===== src/rtl/bf_pkg.sv =====
// Shared types and field layout for the Bellman-Ford engine.
// Edge word is {src, dst, weight}; work record is {dist, pred}.
package bf_pkg;

  typedef enum logic [3:0] {
    IDLE, INIT, EDGE_RD, DIST_RD, RELAX, PASS_END, CHECK, OUTPUT, DONE
  } bfState_t;

  localparam int EDGE_WEIGHT_LSB = 0;
  localparam int REC_PRED_LSB    = 0;

  function automatic int edgeDstLsb(input int weightW);
    return weightW;
  endfunction

  function automatic int edgeSrcLsb(input int nodeW, input int weightW);
    return nodeW + weightW;
  endfunction

  function automatic int recDistLsb(input int nodeW);
    return nodeW;
  endfunction

  // Largest positive distance doubles as "unreached".
  function automatic longint infDist(input int distW);
    return (longint'(1) << (distW - 1)) - longint'(1);
  endfunction

endpackage


===== src/rtl/bf_relax_unit.sv =====
// Combinational relax step: sum = ds + sext(w) in DIST_W+1 bits, update when it improves dd.
// Zero latency; no flow control.
module bf_relax_unit
  import bf_pkg::*;
#(
  parameter int DIST_W   = 17,
  parameter int WEIGHT_W = 8
) (
  input  logic [DIST_W-1:0]   distSrc,
  input  logic [DIST_W-1:0]   distDst,
  input  logic [WEIGHT_W-1:0] weight,
  output logic                update,
  output logic [DIST_W-1:0]   sum
);

  localparam logic [DIST_W-1:0] INF = DIST_W'(infDist(DIST_W));

  logic signed [DIST_W:0] srcExt, dstExt, wExt, sumWide, infWide;

  assign srcExt  = {distSrc[DIST_W-1], distSrc};
  assign dstExt  = {distDst[DIST_W-1], distDst};
  assign wExt    = {{(DIST_W + 1 - WEIGHT_W){weight[WEIGHT_W-1]}}, weight};
  assign infWide = {1'b0, INF};
  assign sumWide = srcExt + wExt;

  // The extra bit keeps the sum from wrapping past INF before the compare.
  assign update = (distSrc != INF) && (sumWide < dstExt) && (sumWide < infWide);
  assign sum    = sumWide[DIST_W-1:0];

endmodule


===== src/rtl/bf_engine_param.sv =====
// Bellman-Ford controller: init, edge relax passes, negative-cycle check pass, result streaming.
// Latency 1 + N + P*(3E+1) + (N+1) + 1 cycles; start is ignored while busy.
module bf_engine_param
  import bf_pkg::*;
#(
  parameter int NODE_W   = 8,
  parameter int WEIGHT_W = 8,
  parameter int DIST_W   = 17,
  parameter int EDGE_AW  = 13
) (
  input  logic                       clock,
  input  logic                       reset,
  input  logic                       start,
  input  logic [NODE_W:0]            num_nodes,
  input  logic [EDGE_AW:0]           num_edges,
  input  logic [NODE_W-1:0]          src_node,
  output logic [EDGE_AW-1:0]         edge_addr,
  input  logic [2*NODE_W+WEIGHT_W-1:0] edge_data,
  output logic [NODE_W-1:0]          work_rd_addr0,
  output logic [NODE_W-1:0]          work_rd_addr1,
  input  logic [DIST_W+NODE_W-1:0]   work_rd_data0,
  input  logic [DIST_W+NODE_W-1:0]   work_rd_data1,
  output logic [NODE_W-1:0]          work_wr_addr,
  output logic [DIST_W+NODE_W-1:0]   work_wr_data,
  output logic                       work_we,
  output logic [NODE_W-1:0]          out_addr,
  output logic [DIST_W+NODE_W-1:0]   out_data,
  output logic                       out_we,
  output logic                       busy,
  output logic                       done,
  output logic                       neg_cycle,
  output logic [NODE_W:0]            pass_count
);

  localparam int EDGE_W = 2 * NODE_W + WEIGHT_W;
  localparam int E_SRC  = edgeSrcLsb(NODE_W, WEIGHT_W);
  localparam int E_DST  = edgeDstLsb(WEIGHT_W);
  localparam int R_DIST = recDistLsb(NODE_W);
  localparam logic [DIST_W-1:0] INF = DIST_W'(infDist(DIST_W));
  localparam logic [NODE_W:0]   NODE_ONE = (NODE_W + 1)'(1);
  localparam logic [EDGE_AW:0]  EDGE_ONE = (EDGE_AW + 1)'(1);

  bfState_t state, nextState;

  logic [NODE_W:0]    nNodes, nodeIdx, passCount;
  logic [EDGE_AW:0]   nEdges, edgeIdx;
  logic [NODE_W-1:0]  srcNode, outAddrReg;
  logic [EDGE_W-1:0]  edgeReg;
  logic               passUpdated, checkMode, outVld, negCycle;

  logic               lastNode, lastEdge, relaxUpdate;
  logic [DIST_W-1:0]  relaxSum;
  logic [NODE_W-1:0]  eSrc, eDst, unusedPred0;

  assign lastNode    = (nodeIdx == nNodes - NODE_ONE);
  assign lastEdge    = (edgeIdx == nEdges - EDGE_ONE);
  assign eSrc        = edgeReg[E_SRC +: NODE_W];
  assign eDst        = edgeReg[E_DST +: NODE_W];
  assign unusedPred0 = work_rd_data0[REC_PRED_LSB +: NODE_W];

  bf_relax_unit #(
    .DIST_W   (DIST_W),
    .WEIGHT_W (WEIGHT_W)
  ) uRelax (
    .distSrc (work_rd_data0[R_DIST +: DIST_W]),
    .distDst (work_rd_data1[R_DIST +: DIST_W]),
    .weight  (edgeReg[EDGE_WEIGHT_LSB +: WEIGHT_W]),
    .update  (relaxUpdate),
    .sum     (relaxSum)
  );

  always_ff @(posedge clock) begin
    if (reset) begin
      state       <= IDLE;
      nNodes      <= '0;
      nEdges      <= '0;
      srcNode     <= '0;
      nodeIdx     <= '0;
      edgeIdx     <= '0;
      edgeReg     <= '0;
      passUpdated <= 1'b0;
      checkMode   <= 1'b0;
      outVld      <= 1'b0;
      outAddrReg  <= '0;
      negCycle    <= 1'b0;
      passCount   <= '0;
    end else begin
      state      <= nextState;
      outVld     <= (state == OUTPUT) && (nodeIdx < nNodes);
      outAddrReg <= nodeIdx[NODE_W-1:0];
      case (state)
        IDLE: if (start) begin
          nNodes      <= num_nodes;
          nEdges      <= num_edges;
          srcNode     <= src_node;
          nodeIdx     <= '0;
          edgeIdx     <= '0;
          passUpdated <= 1'b0;
          checkMode   <= 1'b0;
          negCycle    <= 1'b0;
          passCount   <= '0;
        end
        INIT:    nodeIdx <= lastNode ? '0 : nodeIdx + NODE_ONE;
        DIST_RD: edgeReg <= edge_data;
        RELAX: begin
          if (relaxUpdate) begin
            if (checkMode) negCycle <= 1'b1;
            else           passUpdated <= 1'b1;
          end
          edgeIdx <= lastEdge ? '0 : edgeIdx + EDGE_ONE;
        end
        PASS_END: begin
          passCount   <= passCount + NODE_ONE;
          passUpdated <= 1'b0;
        end
        CHECK:   checkMode <= 1'b1;
        OUTPUT:  nodeIdx   <= nodeIdx + NODE_ONE;
        default: ;
      endcase
    end
  end

  always_comb begin
    nextState = state;
    case (state)
      IDLE:     if (start) nextState = (num_nodes == '0) ? DONE : INIT;
      INIT:     if (lastNode) nextState = (nEdges == '0) ? OUTPUT : EDGE_RD;
      EDGE_RD:  nextState = DIST_RD;
      DIST_RD:  nextState = RELAX;
      RELAX:    if (lastEdge) nextState = checkMode ? OUTPUT : PASS_END;
                else          nextState = EDGE_RD;
      PASS_END: begin
        if (!passUpdated)                                nextState = OUTPUT;
        else if (passCount + NODE_ONE >= nNodes - NODE_ONE) nextState = CHECK;
        else                                             nextState = EDGE_RD;
      end
      CHECK:    nextState = EDGE_RD;
      OUTPUT:   if (nodeIdx == nNodes) nextState = DONE;
      DONE:     nextState = IDLE;
      default:  nextState = IDLE;
    endcase
  end

  always_comb begin
    edge_addr     = '0;
    work_rd_addr0 = '0;
    work_rd_addr1 = '0;
    work_wr_addr  = '0;
    work_wr_data  = '0;
    work_we       = 1'b0;
    case (state)
      INIT: begin
        work_wr_addr = nodeIdx[NODE_W-1:0];
        work_wr_data = {(nodeIdx[NODE_W-1:0] == srcNode) ? '0 : INF, nodeIdx[NODE_W-1:0]};
        work_we      = !reset;
      end
      EDGE_RD: edge_addr = edgeIdx[EDGE_AW-1:0];
      DIST_RD: begin
        work_rd_addr0 = edge_data[E_SRC +: NODE_W];
        work_rd_addr1 = edge_data[E_DST +: NODE_W];
      end
      RELAX: begin
        work_wr_addr = eDst;
        work_wr_data = {relaxSum, eSrc};
        // The check pass only observes; a write here would corrupt results.
        work_we      = relaxUpdate && !checkMode && !reset;
      end
      OUTPUT:  work_rd_addr1 = nodeIdx[NODE_W-1:0];
      default: ;
    endcase
  end

  assign out_addr   = outVld ? outAddrReg : '0;
  assign out_data   = outVld ? {work_rd_data1[REC_PRED_LSB +: NODE_W],
                                work_rd_data1[R_DIST +: DIST_W]} : '0;
  assign out_we     = outVld && !reset;
  assign busy       = (state != IDLE) && (state != DONE);
  assign done       = (state == DONE);
  assign neg_cycle  = negCycle;
  assign pass_count = passCount;

endmodule


===== config.mk =====
export PLATFORM = ihp-sg13g2
export DESIGN_NAME = bf_engine_param
export DESIGN_NICKNAME = d
export VERILOG_FILES = /design/src/rtl/bf_pkg.sv /design/src/rtl/bf_relax_unit.sv /design/src/rtl/bf_engine_param.sv
export SDC_FILE = /design/constraint.sdc
export NUM_CORES = 1
export LEC_CHECK = 0
export ABC_AREA = 0
export BUFFER_PORTS_ARGS = -buffer_cell sg13g2_buf_2
export CORE_ASPECT_RATIO = 1.5
export CORE_MARGIN = 24
export CORE_UTILIZATION = 23
export DETAILED_ROUTE_END_ITERATION = 12
export SLEW_MARGIN = 10
export SYNTH_ARGS = -nofsm -noshare
export SYNTH_HDL_FRONTEND = slang
export SYNTH_HIERARCHICAL = 1
export SYNTH_SLANG_ARGS = --single-unit

===== constraint.sdc =====
create_clock -name clock -period 3.84 [get_ports clock]
set_input_delay 0.768 -clock clock [delete_from_list [all_inputs] [get_ports clock]]
set_output_delay 0.768 -clock clock [all_outputs]
set_load 0.01 [all_outputs]

Yosys cells after proc, flatten, opt, wreduce, memory -nomap -nowiden --
Index checks and enable logic that the tools add are counted.
Cells by class: add/subtract/negate cells 6, order comparisons 4, equal/unequal tests 20, mux-type cells 34, reductions and logical operators 26
Operator list (number):
- $pmux W25 S2 | 1
- $pmux W4 S8 | 1
- $pmux W8 S2 | 2
- $mux W14 | 2
- $pmux W14 S2 | 1
- $pmux W9 S3 | 1
- $mux W25 | 1
- $add A17 B8 Y18 | 1
- $add A9 B1 Y9 const B | 2
- $eq A9 B9 Y1 | 2
- $lt A18 B17 Y1 | 1
- $lt A18 B17 Y1 const B | 1
- $mux W9 | 2
- $pmux W9 S2 | 1
- $ne A17 B16 Y1 const B | 1
- $eq A4 B3 Y1 const B | 4
- $mux W16 | 1
- $mux W4 | 4
- $mux W8 | 2
- $add A14 B1 Y14 const B | 1
- $eq A14 B14 Y1 | 1
- $logic_not A14 Y1 | 1
- $sub A14 B1 Y14 const B | 1
- $mux W13 | 1
- other kinds (25) | 54
Storage, ports and cells: register bits after elaboration 103, input bits 108, output and inout port bits 109, word-level logic and storage cells 103

Logic depth before layout (Yosys ltp) --
Gate-level depths: netlist of the first run.
word-level depth 7, mapped depth 15, mapped depth without buffers 13

Cells and area by module --
The synthesis of the first run kept the hierarchy.
By module, submodules not included:
- bf_engine_param | instances 1, cells an instance 918, area each 12812.0 um^2, sequential area each 5045.8 um^2
- bf_relax_unit | instances 1, cells an instance 281, area each 2844.6 um^2, sequential area each 0.0 um^2

Worst setup path before layout of the first run --
No wires, ideal clock.
kind input to output, from input port work_rd_data0[8], to output port work_we, arrival time 2563 ps, data required time 3072 ps, setup slack 509 ps, stages on the path 15, path buffers 2, cells stage by stage a22oi_1 o21ai_1 buf_4 a221oi_1 buf_8 nor3_2 nor4_2 o21ai_1 a221oi_1 and2_1 a221oi_1 nor4_2 nor2b_1 a21oi_1 nor2_1
Between the ends: word-level cells in the longest chain between the ends 7, elaborated cells on any way between the ends 9, classes of those cells add/sub: 1; order compare: 2; eq/ne: 1; mux: 1; reduce/logical: 4
Ends and longest elaborated chain:
- start, declared | RTL line bf_engine_param.sv:21 | input logic [DIST_W+NODE_W-1:0] work_rd_data0,
- $add A17 B8 Y18 | RTL line bf_relax_unit.sv:24 | assign sumWide = srcExt + wExt;
- $lt A18 B17 Y1 | RTL line bf_relax_unit.sv:27 | assign update = (distSrc != INF) && (sumWide < dstExt) && (sumWide < infWide);
- $logic_and A1 B1 Y1 | RTL line bf_relax_unit.sv:27
- $logic_and A1 B1 Y1 (*) | RTL line bf_relax_unit.sv:27
- named net relaxUpdate | RTL line bf_engine_param.sv:51 | logic lastNode, lastEdge, relaxUpdate;
- $logic_and A1 B1 Y1 (*) (2 in series) | RTL line bf_engine_param.sv:166 | work_we = relaxUpdate && !checkMode && !reset;
- $pmux W1 S2 (*) | RTL line bf_engine_param.sv:151 | case (state)
- end, declared | RTL line bf_engine_param.sv:25 | output logic work_we,
The timed path passes the listed nets; every way through them passes the cells marked *.

Worst setup path after layout of the first run --
from input port work_rd_data0[9], to output port work_we
The elaborated chain is that of the path after synthesis.

==> results.md, run 1 <==
* Sequential Power Share at 0.477
* Commonest non-fill, non-tap cells in the layout: buf_2 (217), nand2_1 (157), buf_1 (138)
* CTS hold repair buffers at 0
* H-tree level count at 4
* GP Congestion at 0.628
* Largest family of logic cells by synthesized area: simple AND/OR/NAND/NOR gates
* Simple-gate area share of the yosys netlist at 0.317
* Most common cell after layout, fill and taps aside: buf_2
* Die span in y at 368 um
* Clk buf depth at 2
* Pwr dens at 171 nW/um2
* Die Width at 261 um
* Final #Nets at 1675
* # rows at a little over 80
* Pin count of the biggest net entering global routing at 17
* Startpoint Class: input pin
* Area grow syn2layout at 22.9%
* Clk pwr share at 0.297
* TritonCTS Sinks at 103
* Crit-path max FO at 4
* # port buffers at 208
* Clock-pin slew on the worst setup and hold paths at 0.03 ns
* Worst Tran Pin Value at 0.450 ns
* Post-synthesis sequential area ratio at 0.322
* GR Util Metal3 at 0.103
* CTS tree: built
* Vias in the first global route at 9224
* WL/cell at approximately 28 um
* Avg Cell Area, Syn at 13.1 um2
* Violated checks: fanout limit, setup timing
* Total inserted antenna cells at 0
* GR Metal4 Demand/Resource at 0.000355
* Reg-to-reg slack, setup at around 1.1 ns
* CP Class: input pin to output pin
* Vias per inst at 5.96
* Core box area at approximately 67000 um2
* Routed vias at roughly 9400
* Initial antenna violation count at 0
* Routed WL at 44800 um
* First-pass GRT wire length at 66300 um
* DRT Metal2 WL at 21300 um
* Clock latency at the later pin of the worst-skew pair at 0.23 ns
* Iter 0 DRT Violations at 622
* Tap Count at 0
* Net Sw Frac at 0.245
* WL Metal3 at 21800 um
* DR pass1 iterations at 4
* Post-synthesis mux area share at 0.0117
* Worst IR drop on VDD at 7.88 mV
* Yosys cell types at 43
* Post-layout min period at 3.90 ns
* Initial Utilization at 0.235
* #FFs+latches synth at about 100
* Final setup viols at 1
* Max-fanout violation count at 1
* Relative slew slack at 0.821
* All-layer global routing usage at 0.0601
* Switching power at around 0.00081 W
* DP HPWL at 37600 um
* Worst Path Required at 3.07 ns
* Fillcell total at 4645
* Mapped cell area at 15700 um2
* IO Count at 217
* Fin. max-slew vios at 0
* Final Hold Viols at 0
* Worst Setup End Kind: output pin
* Clock skew at about 0.018 ns
* Crit-path cells: buf_16, a22oi_1, o21ai_1, buf_1, buf_1, a21o_1, a221oi_1, nor4_2, buf_2, a221oi_1, a21o_1, nor4_2, buf_1, a21oi_2, nor4_2, buf_2, nor2b_2, a21oi_2, nor2_2, buf_2
* Main synth FF type: dfrbpq_1
* Power Internal at approximately 0.0025 W
* Pleak at 3030 nW
* Gate power share at 0.225
* Outcome: finished, violations left
* Num CTS Buffers at 17
* Metal2 Use GR at 0.140
* Max Cap Viol at 0
* Global route overflow at 0
* Cells after Synth at 1199
* Yosys Warn Count at 4
* F_max at roughly 260 MHz
* DRC at 0
* Most used routing layer: Metal2
* Post-synthesis compound-gate area fraction at 0.178
* Die area at 95900 um2
* Fin crit share at 1.02
* XOR/XNOR Fraction of Synth Area at 0.0677
* Critical-path top delay cell: nor4_2
* Power, Total at around 0.0033 W
* Fraction of layout cells with a size suffix above 1 at 0.182
* Clock Tree Root: buf_16
* WP data arrival at 3.13 ns
* Post-layout util at 0.288
* CP max stage delay at between 0.15 and 0.2 ns
* Min setup slack post-route at -0.0607 ns
* RSZ-0062 raised after global routing: yes
* DRT antenna net count at 0
* Hold Path Class: register to register
* DR WL Metal4 at between 1500 and 2000 um
## what timing repair did
item / CTS / global route
pin swaps: 9 / 16
setup buffers: 11 / 6
gates resized for setup: 13 / 5
setup endpoints to repair: 1 / 1
## Yosys cell counts, types with 12 or more instances
cell,n,share of area
nand2b_1,32,0.019
nor4_1,19,0.013
nor2_1,71,0.033
nand2_1,158,0.073
xnor2_1,37,0.034
buf_4,20,0.019
buf_1,78,0.036
xor2_1,36,0.033
nor2_2,12,0.0083
inv_1,84,0.029
dfrbpq_1,103,0.32
a21o_1,30,0.024
nor3_1,38,0.022
a221oi_1,23,0.021
a22oi_1,44,0.030
a21oi_1,109,0.063
and3_1,12,0.0097
nand4_1,21,0.015
nor2b_1,24,0.014
nand3_1,26,0.015
and2_1,70,0.041
o21ai_1,63,0.037
## kinds of logic (layout without fill, tap and decap cells)
group           count (synthesis)  after routing
compound gates                271            271
xor+xnor                       73             73
buf+inv                       197            470
flops                         103            103
mux                            10             10
other cells                     1            103
simple gates                  544            544
## metal layers
layer | part of all wire | vias to the layer above
Metal1 | - | 4782
Metal2 | 0.48 | 4297
Metal3 | 0.49 | 299
Metal4 | 0.036 | 2
Metal5 | 0.000067 | -
## registers in the layout, indices dropped and copies added, names as in the netlist
name and count:
state 4, neg_cycle 1, outVld 1, edgeReg 24
passUpdated 1, pass_count 9, nEdges 14, nNodes 9
edgeIdx 14, outAddrReg 8, checkMode 1, srcNode 8
nodeIdx 9
## area by class of cell
| type | count | area, um2 | area share |
|---|---|---|---|
| multi-input cells | 898 | 9050 | 0.470 |
| tie cells | 103 | 748 | 0.0388 |
| clock inverters | 9 | 49.0 | 0.00255 |
| clock buffers | 17 | 771 | 0.0401 |
| flip-flops and latches | 103 | 5050 | 0.262 |
| inverters | 84 | 457 | 0.0238 |
| repair buffers | 360 | 3120 | 0.162 |
## final timing paths
| check | start | endpoint | cells after the start |
|---|---|---|---|
| worst max-delay path | work_rd_data0[9] | work_we | 20 |
| worst min-delay path | passUpdated | passUpdated | 2 |
| worst max register to register | edgeReg[0] | passUpdated | 20 |
| worst min register to register | passUpdated | passUpdated | 2 |
## worst max-delay path, delay by kind of cell
family / cells / cell delay [ns]
AOI/OAI and AO/OA: 8 / 0.87
and+or+nand+nor: 5 / 0.76
buffers and inverters: 7 / 0.75
## power groups by stage
stage / Sequential, W / Combinational, W / Clock (W)
3_3_place_gp: 0.00158 / 0.000704 / 0
6_report: 0.00157 / 0.000743 / 0.000979
2_1_floorplan: 0.00156 / 0.000532 / 0
4_1_cts: 0.00157 / 0.000731 / 0.00100
3_5_place_dp: 0.00159 / 0.000717 / 0
5_1_grt: 0.00158 / 0.000819 / 0.00104
## per-stage QoR
stage / setup TNS [ns] / std cells / worst slack, ns / hold slack [ns] / area (um2)
final: -0.0607 / 1574 / -0.0607 / 0.298 / 19200
after global routing: -0.257 / 1574 / -0.257 / 0.317 / 19200
after CTS: -0.0543 / 1568 / -0.0543 / 0.293 / 19100
after detailed placement: -0.189 / 1531 / -0.189 / 0.286 / 18100
after global placement: -0.103 / 1531 / -0.103 / 0.283 / 18100
after floorplan: 0 / 1301 / 0.509 / 0.271 / 16400
No activity file was read; power rests on OpenSTA's default activity.
==> inputs of run 2 (changes only) <==
SLEW_MARGIN = not set   (was 10)
SYNTH_HIERARCHICAL = not set   (was 1)
==> run 2 against run 1 <==
Effect of this change: the run ends with fanout limit unresolved; count of clock-buffer cells in the layout stayed put; first-iteration DRC count decreased by 22%; clock power rose by 0.5%; area after synthesis down 6.5%; global-route usage decreased by 0.33 points; wire length fell by 11%; final cell count fell by 8.4%.
==> results.md, run 2 <==
* Gate power share at 0.330 (was 0.225)
* Post-synthesis sequential area ratio at 0.345 (was 0.322)
* Initial Utilization at 0.232 (was 0.235)
* Pleak at 2890 nW (was 3030 nW)
* Clk buf depth at 2 (unchanged)
* Mapped cell area at 14600 um2 (was 15700 um2)
* DR pass1 iterations at 4 (unchanged)
* Total inserted antenna cells at 0 (unchanged)
* Sequential Power Share at 0.426 (was 0.477)
* Post-layout util at 0.282 (was 0.288)
* Crit-path cells: buf_4, a22oi_1, o21ai_1, a21o_2, nand3_1, buf_1, and4_1, nor4_2, a22oi_1, buf_2, nand4_1, and4_1, a221oi_1, buf_2, a21o_1, buf_2 (was buf_16, a22oi_1, o21ai_1, buf_1, buf_1, a21o_1, a221oi_1, nor4_2, buf_2, a221oi_1, a21o_1, nor4_2, buf_1, a21oi_2, nor4_2, buf_2, nor2b_2, a21oi_2, nor2_2, buf_2)
* CTS tree: built (unchanged)
* Relative slew slack at 0.815 (was 0.821)
* Commonest non-fill, non-tap cells in the layout: buf_2 (212), nand2_1 (152), dfrbpq_1 (103), tiehi (103), a21oi_1 (101) (was buf_2 (217), nand2_1 (157), buf_1 (138))
* Min-Delay Startpoint: edgeReg[11] (was passUpdated)
* Routed vias at 8191 (was 9380)
* Fin cells at 1442 (was 1574)
* Final #Nets at 1543 (was 1675)
* CP Class: input pin to output pin (unchanged)
* Most frequent cell after synthesis: nand2_1 (unchanged)
* Clock latency at the later pin of the worst-skew pair at 0.22 ns (was 0.23 ns)
* Fillcell total at 4386 (was 4645)
* Yosys Warn Count at 1 (was 4)
* Hold Path Class: register to register (unchanged)
* # rows at 81 (was 83)
* Final Hold Viols at 0 (unchanged)
* Cells after Synth at 1133 (was 1199)
* # port buffers at 208 (unchanged)
* Die span in y at 357 um (was 368 um)
* Critical-path top delay cell: nand3_1 (was nor4_2)
* Cell family with most CP delay: compound AO/OA/AOI/OAI gates (unchanged)
* Iter 0 DRT Violations at 486 (was 622)
* Top cell type's share of synthesized area at 0.345 (was 0.322)
* Yosys cell types at 37 (was 43)
* Power Internal at 0.00280 W (was 0.00248 W)
* RSZ-0062 raised after global routing: yes (unchanged)
* Biggest regs: edgeReg (24), edgeIdx (14), nEdges (14) (unchanged)
* Pin count of the biggest net entering global routing at 17 (unchanged)
* Fin. max-slew vios at 0 (unchanged)
* Violated checks: fanout limit (was fanout limit, setup timing)
* DRT antenna net count at 0 (unchanged)
* Startpoint Class: input pin (unchanged)
* Clock skew at 0.00621 ns (was 0.0185 ns)
* Top cells by instance count after synthesis: nand2_1 (152), a21oi_1 (103), dfrbpq_1 (103), nor2_1 (96), buf_1 (86) (was nand2_1 (158), a21oi_1 (109), dfrbpq_1 (103), inv_1 (84), buf_1 (78))
* Final setup viols at 0 (was 1)
* DRC at 0 (unchanged)
* CP startpoint: work_rd_data0[8] (was work_rd_data0[9])
* Clk pwr share at 0.244 (was 0.297)
* Leading area contributor after synthesis: dfrbpq_1 (unchanged)
* #FFs+latches synth at 103 (unchanged)
* Avg Cell Area, Syn at 12.9 um2 (was 13.1 um2)
* Post-layout min period at 3.73 ns (was 3.90 ns)
* Worst Path Required at 3.07 ns (about the same)
* Max FFs per register at 24 (unchanged)
* FF-to-FF Start: edgeReg[0] (unchanged)
* Tap Count at 0 (unchanged)
* Clock Tree Root: buf_16 (unchanged)
* Fin crit share at 0.971 (was 1.02)
* Initial antenna violation count at 0 (unchanged)
* Crit-path max FO at 7 (was 4)
* Worst IR drop on VDD at 2.20 mV (was 7.88 mV)
* Global route overflow at 0 (unchanged)
* Vias in the first global route at 8066 (was 9224)
* F_max at 268 MHz (was 256 MHz)
* Area grow syn2layout at 21.3% (was 22.9%)
* Synth top area cells: dfrbpq_1 (34%), nand2_1 (7.5%), a21oi_1 (6.4%) (was dfrbpq_1 (32%), nand2_1 (7.3%), a21oi_1 (6.3%))
* Die Width at 254 um (was 261 um)
* Sum of buffers and inverters on the critical path at 5 (was 7)
* IO Count at 217 (unchanged)
* Main synth FF type: dfrbpq_1 (unchanged)
* DP HPWL at 33200 um (was 37600 um)
* Die area at 90700 um2 (was 95900 um2)
* WL/cell at 27.6 um (was 28.4 um)
* Vias per inst at 5.68 (was 5.96)
* Core box area at 63000 um2 (was 66700 um2)
* Net Sw Frac at 0.303 (was 0.245)
* Max-fanout violation count at 1 (unchanged)
* Worst Setup End Kind: output pin (unchanged)
* Largest Register: edgeReg (unchanged)
* Fraction of layout cells with a size suffix above 1 at 0.168 (was 0.182)
* Worst Tran Pin Value at 0.464 ns (was 0.450 ns)
* Clock-pin slew on the worst setup and hold paths at 0.03 ns (about the same)
* CP dominant cell by count: buf_2
* Outcome: finished, violations left (unchanged)
* Switching power at 0.00122 W (was 0.000809 W)
* CP max stage delay at 0.22 ns (was 0.19 ns)
* H-tree level count at 4 (unchanged)
* WP data arrival at 2.96 ns (was 3.13 ns)
* First-pass GRT wire length at 58500 um (was 66300 um)
* DP Cell Count at 1398 (was 1531)
* Routed WL at 39800 um (was 44800 um)
* Pwr dens at 227 nW/um2 (was 171 nW/um2)
* CTS hold repair buffers at 0 (unchanged)
* TritonCTS Sinks at 103 (unchanged)
* Most common cell after layout, fill and taps aside: buf_2 (unchanged)
* Max Cap Viol at 0 (unchanged)
* Num CTS Buffers at 17 (unchanged)
* All-layer global routing usage at 0.0569 (was 0.0601)
* GP Congestion at 0.606 (was 0.628)
run 2: routing by layer:
metal | share of wire | vias up | routed length (um) | global-route usage
Metal1 | - | 4347 | - | -
Metal5 | 0 | - | 0 | 0
Metal3 | 0.50 | 166 | 19800 | 0.101
Metal4 | 0.029 | 0 | 1160 | 0.000763
Metal2 | 0.47 | 3678 | 18800 | 0.128
run 2: power groups by stage:
stage,registers (W),logic [W],clock network [W]
2_1_floorplan,0.00167,0.000996,0
3_3_place_gp,0.00172,0.00129,0
3_5_place_dp,0.00173,0.00131,0
4_1_cts,0.00172,0.00132,0.00100
5_1_grt,0.00173,0.00148,0.00104
6_report,0.00171,0.00133,0.000984
run 2: layout make-up:
cell class / count / area (um2) / share of cell area
multi-input combinational: 847 / 8210 / 0.462
sequential: 103 / 5050 / 0.284
timing repair buffer: 295 / 2570 / 0.145
clock buffer: 17 / 771 / 0.0434
tie: 103 / 748 / 0.0421
inverter: 68 / 370 / 0.0208
clock inverter: 9 / 49.0 / 0.00276
run 2: what timing repair did:
| action | CTS | global route |
|---|---|---|
| gates cloned | 0 | 0 |
| setup buffers | 6 | 12 |
| endpoints found under the setup margin | 1 | 1 |
| gates resized for setup | 0 | 8 |
| pin swaps | 7 | 21 |
run 2: final timing paths:
check / to / slack (ns) / depth (start not counted)
worst max-delay path: work_we / 0.11 / 16
worst min-delay path: edgeReg[11] / 0.30 / 2
worst max register to register: passUpdated / 1.42 / 14
worst min register to register: edgeReg[11] / 0.30 / 2
run 2: logic make-up after synthesis:
logic type	Yosys count	synth area share
buf+inv	182	0.0955
mux	11	0.0138
other cells	1	0.000496
flops	103	0.345
compound gates	236	0.161
simple gates	526	0.312
xor+xnor	74	0.0734
run 2: worst min-delay path, stage by stage, from the launching register on:
cell	delay (ns)
dfrbpq_1	0.17
nand2_1	0.03
a21oi_1	0.05
run 2: stage by stage:
step / setup TNS, ns / hold slack (ns) / total power (W) / setup WS [ns] / cell area, um2
2_1_floorplan: 0 / 0.274 / 0.00267 / 0.605 / 15400
3_3_place_gp: -0.0912 / 0.289 / 0.00301 / -0.0912 / 16700
3_5_place_dp: -0.108 / 0.294 / 0.00304 / -0.108 / 16700
4_1_cts: 0 / 0.303 / 0.00404 / 0.000334 / 17600
5_1_grt: -0.105 / 0.316 / 0.00426 / -0.105 / 17800
6_report: 0 / 0.299 / 0.00403 / 0.112 / 17800
==> inputs of run 3 (changes only) <==
SKIP_CTS_REPAIR_TIMING = 1   (was not set)
clock period = 4.3 ns   (was 3.84 ns; I/O delays follow)
==> run 3 against run 2 <==
Effect of this change: the run still ends with fanout limit unresolved; cell area fell by 1.0%; register-to-register slack gained 0.42 ns; clock power down 9.5%; critical path type unchanged; largest cell class unchanged.
==> results.md, run 3 (same netlist as run 2, synthesis figures left out) <==
* Outcome: finished, violations left (unchanged)
* Violated checks: fanout limit (unchanged)
* Post-layout min period at 4.00 ns
* DP Cell Count at 1399 (was 1398)
* WP data arrival at 3.14 ns (was 2.96 ns)
* Largest Register: edgeReg (unchanged)
* Setup TNS at 0 ns (unchanged)
* Sequential cell area at 5050 um2 (unchanged)
* Die area at 90700 um2 (unchanged)
* Commonest non-fill, non-tap cells in the layout: buf_2 (208), nand2_1 (152), a21oi_1 (103), dfrbpq_1 (103), tiehi (103) (was buf_2 (212), nand2_1 (152), dfrbpq_1 (103), tiehi (103), a21oi_1 (101))
* Clock skew at 0.00547 ns (was 0.00621 ns)
* H-tree level count at 4 (unchanged)
* Max FFs per register at 24 (unchanged)
* Worst Tran Pin Value at 0.492 ns (was 0.464 ns)
* Fin crit share at 0.930
* All-layer global routing usage at 0.0569 (about the same)
* Reg2Reg Depth at 13 (was 14)
* IO Count at 217 (unchanged)
* Fin cells at 1426 (was 1442)
* Biggest regs: edgeReg (24), edgeIdx (14), nEdges (14) (unchanged)
* Worst Setup End Kind: output pin (unchanged)
* Crit-path cells: buf_2, or2_2, a221oi_1, a221oi_1, a22oi_1, buf_1, o21ai_1, a22oi_1, a21oi_1, o21ai_1, nand4_1, a221oi_1, buf_1, a21o_1, buf_2 (was buf_4, a22oi_1, o21ai_1, a21o_2, nand3_1, buf_1, and4_1, nor4_2, a22oi_1, buf_2, nand4_1, and4_1, a221oi_1, buf_2, a21o_1, buf_2)
* CP startpoint: work_rd_data0[9] (was work_rd_data0[8])
* Critical Path Sink: work_we (unchanged)
* CP Class: input pin to output pin (unchanged)
* FF-to-FF Start: edgeReg[0] (unchanged)
* CP dominant cell by count: a221oi_1 (was buf_2)
* Core box area at 63000 um2 (unchanged)
* CTS tree: built (unchanged)
* Clock-pin slew on the worst setup and hold paths at 0.03 ns (about the same)
* Gate power share at 0.327 (was 0.330)
* Worst Path Required at 3.44 ns (was 3.07 ns)
* Max Cap Viol at 0 (unchanged)
* Power Internal at 0.00250 W (was 0.00280 W)
* Clock Tree Root: buf_16 (unchanged)
* First-pass GRT wire length at 58800 um (was 58500 um)
* Initial Utilization at 0.232 (unchanged)
* Routed WL at 39500 um (was 39800 um)
* Metal2 Use GR at 0.129 (was 0.128)
* Switching power at 0.00109 W (was 0.00122 W)
* Most used routing layer: Metal2 (unchanged)
* DRC at 0 (unchanged)
* Final Hold Viols at 0 (unchanged)
* DR pass1 iterations at 4 (unchanged)
* Startpoint Class: input pin (unchanged)
* Global route overflow at 0 (unchanged)
* Critical-path top delay cell: a22oi_1 (was nand3_1)
* F_max at roughly 250 MHz
* Pin count of the biggest net entering global routing at 17 (unchanged)
* Num CTS Buffers at 17 (unchanged)
* Sum of buffers and inverters on the critical path at 4 (was 5)
* Area grow syn2layout at 20.0% (was 21.3%)
* Fraction of layout cells with a size suffix above 1 at 0.163 (was 0.168)
* Die Width at 254 um (unchanged)
* GR Metal4 Demand/Resource at 0.000334 (was 0.000763)
* Cell family with most CP delay: compound AO/OA/AOI/OAI gates (unchanged)
* # port buffers at 208 (unchanged)
* GP Congestion at 0.609 (was 0.606)
* Vias in the first global route at 8109 (was 8066)
* Routed vias at 8267 (was 8191)
* Clock latency at the later pin of the worst-skew pair at 0.22 ns (about the same)
* Pwr dens at 205 nW/um2 (was 227 nW/um2)
* Multi-input gate area at 8190 um2 (was 8210 um2)
* Fillcell total at 4377 (was 4386)
* Iter 0 DRT Violations at 470 (was 486)
* Most common cell after layout, fill and taps aside: buf_2 (unchanged)
* Clk buf depth at 2 (unchanged)
* Hold Path Class: register to register (unchanged)
* Reg-to-reg slack, setup at 1.84 ns (was 1.42 ns)
* Pleak at 2900 nW (was 2890 nW)
* Final #Nets at 1527 (was 1543)
* Crit-path max FO at 7 (unchanged)
* Max-fanout violation count at 1 (unchanged)
* Cell depth of the worst setup path at 15 (was 16)
* Worst IR drop on VDD at 4.35 mV (was 2.20 mV)
* RSZ-0062 raised after global routing: no (was yes)
* GR Util Metal3 at 0.100 (was 0.101)
* TritonCTS Sinks at 103 (unchanged)
* DP HPWL at 33300 um (was 33200 um)
* Final setup viols at 0 (unchanged)
* Initial antenna violation count at 0 (unchanged)
* Net Sw Frac at 0.304 (was 0.303)
* Relative slew slack at 0.804 (was 0.815)
* Tap Count at 0 (unchanged)
* # rows at 81 (unchanged)
* Sequential Power Share at 0.426 (about the same)
* Total inserted antenna cells at 0 (unchanged)
* WL/cell at 27.7 um (was 27.6 um)
* DRT antenna net count at 0 (unchanged)
* Die span in y at 357 um (unchanged)
* Fin. max-slew vios at 0 (unchanged)
* CP max stage delay at 0.24 ns (was 0.22 ns)
* Post-layout util at 0.279 (was 0.282)
* Clk pwr share at 0.248 (was 0.244)
* Vias per inst at 5.80 (was 5.68)
* RR Endpoint: neg_cycle (was passUpdated)
run 3: cell count changes in the layout (fill, tap and decap cells not counted), sizes merged:
cell  change
buf      -16
run 3: final cells by class:
cell class | instances | area share
Clock buffer | 17 | 0.0439
Timing Repair Buffer | 279 | 0.137
Clock inverter | 9 | 0.00279
Inverter | 68 | 0.0211
Tie cell | 103 | 0.0425
Sequential cell | 103 | 0.287
Multi-Input combinational cell | 847 | 0.466
run 3: worst register-to-register path, delay by kind of cell, from the launching register on:
family,cells,stage delay [ns]
and+or+nand+nor,4,0.42
DFF,1,0.25
AOI/OAI and AO/OA,6,1.14
muxes,1,0.18
buffers and inverters,2,0.36
run 3: per-stage QoR:
step                      instance area, um2  hold slack, ns  power [W]  worst slack (ns)
after floorplan                        15400           0.274    0.00238             0.881
after global placement                 16800           0.289    0.00269             0.196
after detailed placement               16800           0.295    0.00271             0.209
after CTS                              17600           0.302    0.00361             0.208
after global routing                   17600           0.323    0.00380            0.0156
final                                  17600           0.300    0.00360             0.300
run 3: power by group through the flow:
stage	Clock (W)	Sequential (W)	Combinational (W)
after floorplan	0	0.00149	0.000889
after global placement	0	0.00154	0.00115
after detailed placement	0	0.00154	0.00117
after CTS	0.000908	0.00153	0.00117
after global routing	0.000945	0.00154	0.00131
final	0.000891	0.00153	0.00117
run 3: how the worst min path moves through the flow:
stage,startpoint,to,depth (start not counted)
after global routing,edgeReg[12],edgeReg[12],2
after floorplan,edgeReg[11],edgeReg[11],2
final,edgeReg[10],edgeReg[10],2
after global placement,edgeReg[13],edgeReg[13],2
after detailed placement,edgeReg[8],edgeReg[8],2
after CTS,edgeReg[8],edgeReg[8],2
run 3: routing by layer:
metal   wire [um]  vias to the layer above
Metal1          -                     4319
Metal2      18900                     3796
Metal3      19800                      150
Metal4        872                        2
Metal5         14                        -
